## config.mk

```make
export PLATFORM = asap7
export DESIGN_NAME = cpu_step_ctrl
export DESIGN_NICKNAME = d
export VERILOG_FILES = /design/src/rtl/cpu_ctrl_pkg.sv /design/src/rtl/cpu_step_ctrl_debounce.sv /design/src/rtl/cpu_step_ctrl.sv
export SDC_FILE = /design/constraint.sdc
export NUM_CORES = 1
export LEC_CHECK = 0
export BUFFER_PORTS_ARGS = -buffer_cell BUFx2_ASAP7_75t_R
export CORE_UTILIZATION = 45
export CORNER = TC
export CTS_CLUSTER_DIAMETER = 40
export CTS_CLUSTER_SIZE = 14
export DETAILED_ROUTE_END_ITERATION = 6
export GPL_TIMING_DRIVEN = 0
export SETUP_SLACK_MARGIN = 5.0
export SLEW_MARGIN = 20
export SYNTH_ARGS = -nofsm -noshare
export SYNTH_HDL_FRONTEND = slang
export SYNTH_SLANG_ARGS = --single-unit
```

## constraint.sdc

```tcl
# times in ps, capacitances in fF
create_clock -name clock -period 325 [get_ports clock]
set_input_delay 0 -clock clock [delete_from_list [all_inputs] [get_ports clock]]
set_output_delay 0 -clock clock [all_outputs]
set_load 2 [all_outputs]
```

## src/rtl/cpu_ctrl_pkg.sv

```systemverilog
// Shared types and constants for the CPU step/run controller.
// Holds the mode enum, run-speed encodings and the prescaler period lookup.
package cpu_ctrl_pkg;

  typedef enum logic {
    ST_STEP = 1'b0,
    ST_RUN  = 1'b1
  } state_e;

  localparam int PRESC_W = 6;

  localparam logic [1:0] SPD_P1  = 2'd0;
  localparam logic [1:0] SPD_P4  = 2'd1;
  localparam logic [1:0] SPD_P16 = 2'd2;
  localparam logic [1:0] SPD_P64 = 2'd3;

  // Terminal prescaler value P-1 for P = 4^spd.
  function automatic logic [PRESC_W-1:0] period_max(
    input logic [1:0] spd
  );
    logic [PRESC_W-1:0] m;
    m = '0;
    unique case (spd)
      SPD_P1:  m = 6'd0;
      SPD_P4:  m = 6'd3;
      SPD_P16: m = 6'd15;
      SPD_P64: m = 6'd63;
    endcase
    return m;
  endfunction

endpackage

```

## src/rtl/cpu_step_ctrl_debounce.sv

```systemverilog
// Two-flop synchronizer followed by a hold-time debouncer.
// A new level is accepted after DEBOUNCE_CYCLES consecutive synced cycles.
module debounce #(
  parameter int DEBOUNCE_CYCLES = 16
) (
  input  logic clock,
  input  logic reset,
  input  logic raw_i,
  output logic stable_o
);

  localparam int CW =
    (DEBOUNCE_CYCLES > 1) ? $clog2(DEBOUNCE_CYCLES) : 1;
  localparam logic [CW-1:0] LAST = CW'(DEBOUNCE_CYCLES - 1);

  logic          sync1_q;
  logic          sync2_q;
  logic [CW-1:0] cnt_q;
  logic [CW-1:0] cnt_d;
  logic          stable_q;
  logic          stable_d;

  always_comb begin
    cnt_d    = '0;
    stable_d = stable_q;
    if (sync2_q != stable_q) begin
      if (cnt_q == LAST) begin
        stable_d = sync2_q;
      end else begin
        cnt_d = cnt_q + CW'(1);
      end
    end
  end

  always_ff @(posedge clock) begin
    if (reset) begin
      sync1_q  <= 1'b0;
      sync2_q  <= 1'b0;
      cnt_q    <= '0;
      stable_q <= 1'b0;
    end else begin
      sync1_q  <= raw_i;
      sync2_q  <= sync1_q;
      cnt_q    <= cnt_d;
      stable_q <= stable_d;
    end
  end

  assign stable_o = stable_q;

endmodule

```

## src/rtl/cpu_step_ctrl.sv

```systemverilog
// CPU clock-enable controller: single-step on button, free-run at a
// switch-selected rate, with debounced switches and a pulse counter.
module cpu_step_ctrl
  import cpu_ctrl_pkg::*;
#(
  parameter int DEBOUNCE_CYCLES = 16,
  parameter int CNT_WIDTH       = 8
) (
  input  logic                 clock,
  input  logic                 reset,
  input  logic                 btn_step,
  input  logic [2:0]           switches,
  output logic                 cpu_en,
  output logic [2:0]           sw_db,
  output logic [CNT_WIDTH-1:0] step_count
);

  logic [3:0] raw;
  logic [3:0] db;

  assign raw = {btn_step, switches};

  for (genvar i = 0; i < 4; i++) begin : g_db
    debounce #(
      .DEBOUNCE_CYCLES(DEBOUNCE_CYCLES)
    ) u_db (
      .clock   (clock),
      .reset   (reset),
      .raw_i   (raw[i]),
      .stable_o(db[i])
    );
  end

  logic btn_db;
  assign btn_db = db[3];
  assign sw_db  = db[2:0];

  state_e               state_q;
  state_e               state_d;
  logic                 btn_q;
  logic [PRESC_W-1:0]   presc_q;
  logic [PRESC_W-1:0]   presc_d;
  logic [1:0]           spd_q;
  logic                 pulse_q;
  logic                 pulse_d;
  logic [CNT_WIDTH-1:0] cnt_q;
  logic [CNT_WIDTH-1:0] cnt_d;

  logic btn_rise;
  logic spd_chg;
  logic run_hit;
  logic en;

  always_comb begin
    btn_rise = btn_db & ~btn_q;
    spd_chg  = (sw_db[1:0] != spd_q);
    run_hit  = (state_q == ST_RUN) &&
               (presc_q == period_max(spd_q));
    en       = (state_q == ST_STEP) ? pulse_q : run_hit;
    state_d  = state_q;
    presc_d  = presc_q;
    pulse_d  = 1'b0;
    unique case (state_q)
      ST_STEP: begin
        presc_d = '0;
        // A press coinciding with entry to RUN is dropped.
        pulse_d = btn_rise & ~sw_db[2];
        if (sw_db[2]) begin
          state_d = ST_RUN;
        end
      end
      ST_RUN: begin
        if (!sw_db[2]) begin
          state_d = ST_STEP;
          presc_d = '0;
        end else if (spd_chg || run_hit) begin
          presc_d = '0;
        end else begin
          presc_d = presc_q + PRESC_W'(1);
        end
      end
    endcase
    cnt_d = cnt_q + CNT_WIDTH'(en);
  end

  always_ff @(posedge clock) begin
    if (reset) begin
      state_q <= ST_STEP;
      btn_q   <= 1'b0;
      presc_q <= '0;
      spd_q   <= 2'b00;
      pulse_q <= 1'b0;
      cnt_q   <= '0;
    end else begin
      state_q <= state_d;
      btn_q   <= btn_db;
      presc_q <= presc_d;
      spd_q   <= sw_db[1:0];
      pulse_q <= pulse_d;
      cnt_q   <= cnt_d;
    end
  end

  assign cpu_en     = en;
  assign step_count = cnt_q;

endmodule

```

==> impl_results.md, run 1 <==
- Clock latency on the worst-skew pair: 56 ps
- CTS buffer count: 5
- IO Port Bufs: 17
- CTS tree: built
- Crit start category: register
- Initial Utilization: 0.473
- Finished Layout Cells: 292
- Arrival time at the worst endpoint: 301 ps
- Placed wire-length estimate: 293 um
- Core Footprint: 59.2 um^2
- Root Driver: BUFx2
- Max-cap viol count: 0
- Cell taking the most area after synthesis: DFFHQNx1
- Post-Synthesis Cells: 195
- M2 WL: 177 um
- Total number of placement rows: 28
- Post-synthesis register bit count: 47
- Share of post-route cells with drive strength above 1: 0.386
- Skew final: 6.17 ps
- Critical Path RT: roughly 330 ps
- DIE AREA: 97.8 um^2
- Area share of the largest cell type after synthesis: 0.489
- Dpl cells: 268
- Post-DRT Antenna Nets: 0
- Largest net degree at the start of global routing: 15
- Async set-reset flop share out of synthesis: 0
- Max Clk Rate: 3.32 GHz
- Sequential Power Share: 0.576
- Syn_nets: roughly 200
- Worst hold path class: in2reg
- Via count: approximately 1600
- Clk pwr share: 0.385
- Top cells by count, synth: DFFHQNx1, AND3x1, INVx1, NOR2x1
- M3 routed WL: 184 um
- Clock transition at path regs: 43 ps
- # clock sinks: 47
- Ports: 18
- RSZ-0062 raised after global routing: no
- Dpl ws: 46.7 ps
- Crit Path Class: reg2out
- Die Wd: 9.89 um
- Clock Path Buffers: 2
- Pwr Density: 9030 nW/um^2
- H-tree depth: 2
- Final nets: 241
- Die Span Y: 9.89 um
- First-pass GRT wire length: 674 um
- Max VDD drop: ~2600 uV
- Count leader, synth: DFFHQNx1
- CTS resizes: 0
- Vias per inst: roughly 5.6
- Sum Neg Setup Slack: 0 ps
- Sequential share of the synthesized area: 0.489
- Leak Pwr: 31.2 nW
- Logic pwr share: 0.039
- Placed instance area: approximately 31 um^2
- Fin worst setup slack: 24.0 ps
- Drt wl/cell: roughly 1.4 um
- Starting DRT DRC Count: 31
- CP Capture Type: output port
- Drt first pass iters: 3
- Synth area leaders: DFFHQNx1, AND3x1, XOR2x2
- Post-Route WL: about 400 um
- Placer Congestion: ~0.53
- Overall routing resource usage: 0.0530
- Status: finished, final reports clean
- Syn. warnings: 1
- GRT overflow: 0
- Diode count: 0
- Number of distinct library cells after synthesis: 28
- Int Power: 0.239 mW
- M4 WL: about 30 um
- DR DRC count: 0
- Final Hold Vio Count: 0
- Endpoints failing setup: 0
- Mean Syn Cell Area: around 0.14 um^2
- Final instance area: 33.1 um^2
- Switching pwr: 0.0596 mW
- Sw frac: 0.199
- Top_reg_cell synth: DFFHQNx1
- Clock period minus worst slack: roughly 300 ps
- Worst-Margin Slew: 60.5 ps
- Max Slew Vio Count: 0
- Syn-to-layout area delta: 18.3%
- Cell Area, Synth: roughly 28 um^2
- Vias in the first global route: 1631
- Worst slew margin: 0.811
- Max FO, Critical Path: 10
- Period utilisation layout: 0.926
==> cell families (layout without fill, tap and decap cells) <==
group | Yosys count | after routing | share of synthesized area
DFF | 47 | 47 | 0.489
buffers and inverters | 27 | 68 | 0.0609
xor gates and xnor gates | 13 | 13 | 0.0744
AOI/OAI and AO/OA | 25 | 25 | 0.100
and+or+nand+nor | 83 | 83 | 0.275
==> registers in the layout, indices dropped and copies added, names as in the netlist <==
name,count
state_q,1
g_db.u_db.sync1_q,4
step_count,8
g_db.u_db.cnt_q,16
presc_q,6
spd_q,2
g_db.u_db.sync2_q,4
pulse_q,1
g_db.u_db.stable_o,4
btn_q,1
==> worst max-delay path, cell delays in order (launching register included) <==
cell,delay (ps)
DFFHQNx1,81
OR4x2,66
OAI21x1,18
OA221x2,33
BUFx12f,24
BUFx2,22
==> routing by layer <==
metal  share of wire  track usage
M3              0.46       0.0991
M4             0.075       0.0252
M6                 0            0
M2              0.44        0.118
M5             0.022       0.0185
M7                 0            0
==> power groups by stage <==
| stage | clock, mW | combinational [mW] | sequential (mW) |
|---|---|---|---|
| after global routing | 0.122 | 0.0123 | 0.172 |
| final | 0.115 | 0.0116 | 0.172 |
| after CTS | 0.117 | 0.0115 | 0.172 |
| after floorplan | 0 | 0.00657 | 0.180 |
| after detailed placement | 0 | 0.00874 | 0.180 |
| after global placement | 0 | 0.00865 | 0.180 |
==> what timing repair did <==
item	4_1_cts	5_1_grt
hold buffers	15	1
setup buffers	0	0
endpoints found under the hold margin	13	1
==> per-stage QoR <==
step / util / hold WS [ps] / power [mW]
2_1_floorplan: - / -0.483 / 0.187
3_3_place_gp: 0.522 / 22.6 / 0.189
3_5_place_dp: 0.522 / 22.8 / 0.189
4_1_cts: 0.558 / 2.48 / 0.301
5_1_grt: 0.560 / 1.46 / 0.306
6_report: 0.560 / 4.23 / 0.299
==> layout make-up <==
class	instances	area, um^2
multi-input cells	121	12.6
plain buffers	9	0.919
inverters	18	0.787
repair buffers	33	2.41
clock buffers	8	1.08
well taps	56	1.63
flip-flops and latches	47	13.7
fillers	342	26.1
==> path summary, 6_finish.rpt <==
kind,to,slack [ps],start,cells after the start
hold / removal,g_db[1].u_db.sync2_q,4,reset,4
setup reg to reg,step_count[2],43,presc_q[1],6
hold reg to reg,pulse_q,43,btn_q,1
setup / recovery,cpu_en,24,presc_q[1],5
==> placed cells by master (no fill, tap or decap) <==
| cell type | instances |
|---|---|
| XNOR2x2 | 2 |
| BUFx24 | 1 |
| OA221x2 | 1 |
| OA21x2 | 1 |
| AND2x2 | 12 |
| OR4x1 | 1 |
| NOR2x1 | 13 |
| BUFx12f | 1 |
| AOI21x1 | 2 |
| OR2x2 | 4 |
| NAND3x1 | 2 |
| AND5x1 | 2 |
| NOR3x1 | 1 |
| OR3x1 | 6 |
| AND3x2 | 3 |
| OR5x1 | 1 |
| INVx1 | 18 |
| AND4x2 | 1 |
| BUFx6f | 1 |
| BUFx2 | 46 |
| XOR2x2 | 11 |
| AND4x1 | 1 |
| BUFx10 | 1 |
| AND3x1 | 23 |
| OA211x2 | 5 |
| NAND2x1 | 12 |
| OR4x2 | 1 |
| OAI21x1 | 9 |
| AO21x1 | 7 |
| DFFHQNx1 | 47 |
No activity file was read; power rests on OpenSTA's default activity.
==> run 2: changes to the inputs <==
- CELL_PAD_IN_SITES_DETAIL_PLACEMENT: default -> 0
- CELL_PAD_IN_SITES_GLOBAL_PLACEMENT: default -> 1
- PLACE_DENSITY_LB_ADDON: default -> 0.1
- clock period: 325 -> 364 ps (I/O delays scaled with it)
==> run 2 against run 1 <==
Effect of this change:
- worst hold slack got worse by 0.072 ps
- first-iteration DRC count fell by 71%
- sequential cell count did not move
- global-route usage barely moved
- clock-buffer cell count did not move
==> impl_results.md, run 2 (same netlist as run 1, synthesis figures left out) <==
- CTS buffer count: 5
- Commonest non-fill, non-tap cell in the layout: DFFHQNx1
- Worst slew margin: 0.814
- Hold slack: 4.15 ps
- Final nets: 240
- Core Footprint: 59.2 um^2
- M2 WL: ~170 um
- Slowest stage cell, crit path: DFFHQNx1
- Die Wd: just under 10 um
- CTS tree: built
- DIE AREA: ~100 um^2
- Hold_sp: reset
- Clock Path Buffers: 2
- H-tree depth: 2
- Max VDD drop: between 1500 and 2000 uV
- Diode count: 0
- Critical Path RT: 364 ps
- Max Slew Vio Count: 0
- Number of post-CTS setup repair buffers: 0
- Largest net degree at the start of global routing: 15
- # clock sinks: 47
- Final Hold Vio Count: 0
- FF-to-FF Start: presc_q[1]
- Endpoints failing setup: 0
- Max Clk Rate: 3.31 GHz
- Drt wl/cell: between 1 and 1.5 um
- Crit start category: register
- Max-cap viol count: 0
- Leak Pwr: 30.9 nW
- Via count: 1708
- Worst-Margin Slew: 59.4 ps
- Root Driver: BUFx2
- Vias per inst: 5.87
- M4 WL: 25 um
- CP Capture Type: output port
- DR DRC count: 0
- Period utilisation layout: 0.831
- M3 routed WL: 196 um
- Arrival time at the worst endpoint: approximately 300 ps
- Placed wire-length estimate: 293 um
- Max FFs per register: 16
- GRT overflow: 0
- Clock period minus worst slack: 302 ps
- FILL cells: 318
- Initial Utilization: 0.473
- Post-DRT Antenna Nets: 0
- CP Buf/Inv Count: 2
- Worst hold path class: in2reg
- Clock latency on the worst-skew pair: 55 ps
- Skew final: 4.70 ps
- Pwr Density: roughly 8000 nW/um^2
- Top delay family on crit path: flip-flops
- Ports: 18
- Hold EP: g_db[3].u_db.sync2_q
- Final instance area: 33.0 um^2
- Sum Neg Setup Slack: 0 ps
- Post-Route WL: 398 um
- Max FO, Critical Path: 10
- Crit Path Class: reg2out
- Overall routing resource usage: 0.0527
- Crit-path cells: OR4x2 > OAI21x1 > OA221x2 > BUFx12f > BUFx2
- Worst Hold Depth: 4
- Die Span Y: 9.89 um
- Syn-to-layout area delta: 17.6%
- Share of post-route cells with drive strength above 1: 0.383
- Starting DRT DRC Count: 9
- RSZ-0062 raised after global routing: no
- Largest stage delay, worst path: approximately 80 ps
- Commonest non-fill, non-tap cells in the layout: DFFHQNx1, BUFx2, AND3x1
- IO Port Bufs: 17
- Total number of placement rows: 28
- Status: finished, final reports clean
- First-pass GRT wire length: 674 um
- Drt first pass iters: 3
- Reg with most FFs: g_db.u_db.cnt_q
- Vias in the first global route: about 1700
- Setup slack, reg-to-reg: 83 ps
- Clock transition at path regs: roughly 42 ps
- Worst r2r path cells: 6
- Placer Congestion: around 0.5
- Reg2reg end: step_count[4]
- Placed instance area: 30.9 um^2
==> run 2: cell types whose count changed in the layout (fill, tap and decap cells not counted), sizes merged <==
cell / delta
BUF: -1
==> run 2: metrics by stage <==
stage / power, mW / setup slack (ps) / utilization / cells
floorplan: 0.167 / 99.3 / - / 195
global placement: 0.168 / 87.8 / 0.522 / 268
detailed placement: 0.169 / 86.0 / 0.522 / 268
CTS: 0.261 / 61.5 / 0.557 / 291
global route: 0.266 / 50.7 / 0.557 / 291
finish: 0.260 / 61.6 / 0.557 / 291
==> run 2: worst max-delay path by stage <==
stage          startpoint             to  slack, ps  cells past startpoint
2_1_floorplan  presc_q[1]  step_count[2]         99                      6
3_3_place_gp   presc_q[1]  step_count[4]         88                      6
3_5_place_dp   presc_q[1]  step_count[4]         86                      6
4_1_cts        presc_q[1]         cpu_en         61                      5
5_1_grt        presc_q[1]         cpu_en         51                      5
6_report       presc_q[1]         cpu_en         62                      5
==> run 2: report_power, final <==
group	total, mW	switching (mW)	internal, mW
Sequential	0.154	0.00117	0.153
Clock	0.0963	0.0478	0.0485
Combinational	0.0102	0.00455	0.00568
Total	0.260	0.0535	0.207
==> run 2: worst min-delay path: stages <==
cell and delay (ps):
BUFx2 13, BUFx2 19, BUFx2 32, NOR2x1 14
==> run 2: routing by layer <==
metal,GRT usage,vias up,part of all wire
M1,-,719,-
M2,0.110,917,0.42
M3,0.108,61,0.49
M4,0.0219,11,0.063
M5,0.0168,0,0.025
M6,0,0,0
M7,0,-,0
==> run 2: area by class of cell <==
type | count | area (um^2) | area share
multi-input combinational | 121 | 12.6 | 0.382
tap | 56 | 1.63 | 0.0496
inverter | 18 | 0.787 | 0.0239
buffer | 9 | 0.919 | 0.0279
clock buffer | 8 | 0.977 | 0.0296
sequential | 47 | 13.7 | 0.416
timing repair buffer | 32 | 2.33 | 0.0708
==> run 2: timing repair <==
action                                  CTS  global route
hold buffers                             15             0
endpoints found under the setup margin    0             0
hold endpoints to repair                 13             0
resized for setup                         0             0
==> run 3: changes to the inputs <==
- clock period: 364 -> 300 ps (I/O delays scaled with it)
==> run 3 against run 2 <==
Effect of this change:
- sequential cell count stayed put
- first-iteration DRC count is 78% higher
- core utilization is 0.89 points higher
- worst hold slack hardly changed
- combinational power is 22% higher
- sequential share of layout area is 0.65 points lower
- non-clock buffer count is 6 higher
- total power is 21% higher
- critical path type unchanged
- largest cell class unchanged
- largest power group unchanged
==> impl_results.md, run 3 (same netlist as run 1, synthesis figures left out) <==
- CTS resizes: 0
- # clock sinks: 47
- Die Wd: 9.89 um
- Core Footprint: 59.2 um^2
- Vias in the first global route: ~1700
- Int Power: 0.251 mW
- Clock period minus worst slack: 286 ps
- CTS buffer count: 5
- Max-cap viol count: 0
- Fin util: 0.566
- Sum Neg Setup Slack: 0 ps
- Max Slew Vio Count: 0
- Clk pwr share: 0.371
- Clock Path Buffers: 2
- Max FO, Critical Path: 10
- Initial Utilization: 0.473
- Pwr Density: 9450 nW/um^2
- Largest net degree at the start of global routing: 15
- Diode count: 0
- FILL cells: 316
- Dpl ws: 22.0 ps
- Crit start category: register
- Arrival time at the worst endpoint: between 200 and 300 ps
- Critical Path RT: 300 ps
- Die Span Y: 9.89 um
- Hold slack: 4.20 ps
- Fin worst setup slack: 14.3 ps
- Worst-Margin Slew: 59.6 ps
- Vias per inst: 5.82
- GRT overflow: 0
- Final nets: 246
- Ports: 18
- Total number of placement rows: 28
- Worst Hold Depth: 4
- DIE AREA: 97.8 um^2
- Worst hold path class: in2reg
- Worst r2r path cells: 7
- Logic pwr share: 0.039
- Drt first pass iters: 3
- Final Hold Vio Count: 0
- Max Clk Rate: 3.50 GHz
- Status: finished, final reports clean
- Max FFs per register: 16
- Via count: 1729
- H-tree depth: 2
- Clock transition at path regs: 42 ps
- Overall routing resource usage: 0.0530
- Period utilisation layout: 0.952
- Post-Route WL: 405 um
- Crit Path Class: reg2out
- CP Capture Type: output port
- Root Driver: BUFx2
- Commonest non-fill, non-tap cell in the layout: DFFHQNx1
- Reg with most FFs: g_db.u_db.cnt_q
- Clock latency on the worst-skew pair: about 55 ps
- First-pass GRT wire length: 677 um
- Commonest non-fill, non-tap cells in the layout: DFFHQNx1, BUFx2, AND3x1
- Sw frac: 0.207
- Switching pwr: 0.0654 mW
- Placed wire-length estimate: 293 um
- Placer Congestion: 0.510
- RSZ-0062 raised after global routing: no
- Syn-to-layout area delta: 19.5%
- Starting DRT DRC Count: 16
- Overall Power: 0.316 mW
- DR DRC count: 0
- CTS tree: built
- Max VDD drop: 2320 uV
- Post-DRT Antenna Nets: 0
- Share of post-route cells with drive strength above 1: 0.398
- Leak Pwr: 32.2 nW
- Endpoints failing setup: 0
- Worst slew margin: 0.814
- Sequential Power Share: 0.590
- Skew final: ~4.5 ps
- IO Port Bufs: 17
- Drt wl/cell: ~1.4 um
## run 3: timing repair
item / CTS / global route
pin swaps: 0 / 2
endpoints found under the hold margin: 13 / 0
endpoints found under the setup margin: 1 / 1
hold buffers: 15 / 0
setup buffers: 1 / 5
## run 3: per-layer routing
metal  up-vias  routed length, um  GRT usage
M4          11                 26     0.0219
M3          57                200      0.108
M2         930                167      0.111
M6           0                  0          0
M1         731                  -          -
M7           -                  0          0
M5           0                 10     0.0168
## run 3: worst max-delay path, stage by stage (launching register included)
cell	delay, ps
DFFHQNx1	60
BUFx6f	23
OR4x2	53
OAI21x1	16
OA221x2	31
BUFx12f	23
BUFx2	21
## run 3: final cells by class
cell class	instances	area [um^2]	area share
plain buffers	9	0.919	0.0274
repair buffers	38	2.86	0.0854
multi-input cells	121	12.6	0.376
flip-flops and latches	47	13.7	0.409
well taps	56	1.63	0.0488
inverters	18	0.787	0.0235
clock buffers	8	0.977	0.0292
## run 3: final timing paths
| kind | startpoint | to | slack, ps |
|---|---|---|---|
| setup / recovery | presc_q[0] | cpu_en | 14 |
| hold / removal | reset | g_db[3].u_db.sync2_q | 4 |
| setup reg to reg | presc_q[0] | step_count[6] | 36 |
| hold reg to reg | btn_q | pulse_q | 45 |
## run 3: power by group through the flow
stage | Sequential [mW] | Clock, mW | Combinational (mW)
6_report | 0.187 | 0.117 | 0.0124
4_1_cts | 0.187 | 0.118 | 0.0124
2_1_floorplan | 0.195 | 0 | 0.00712
3_5_place_dp | 0.195 | 0 | 0.00940
5_1_grt | 0.187 | 0.123 | 0.0132
3_3_place_gp | 0.195 | 0 | 0.00932
## run 3: stage by stage
stage                     cells  area [um^2]
after global placement      268         30.9
after CTS                   292         33.0
final                       297         33.5
after detailed placement    268         30.9
after floorplan             195         28.0
after global routing        297         33.5
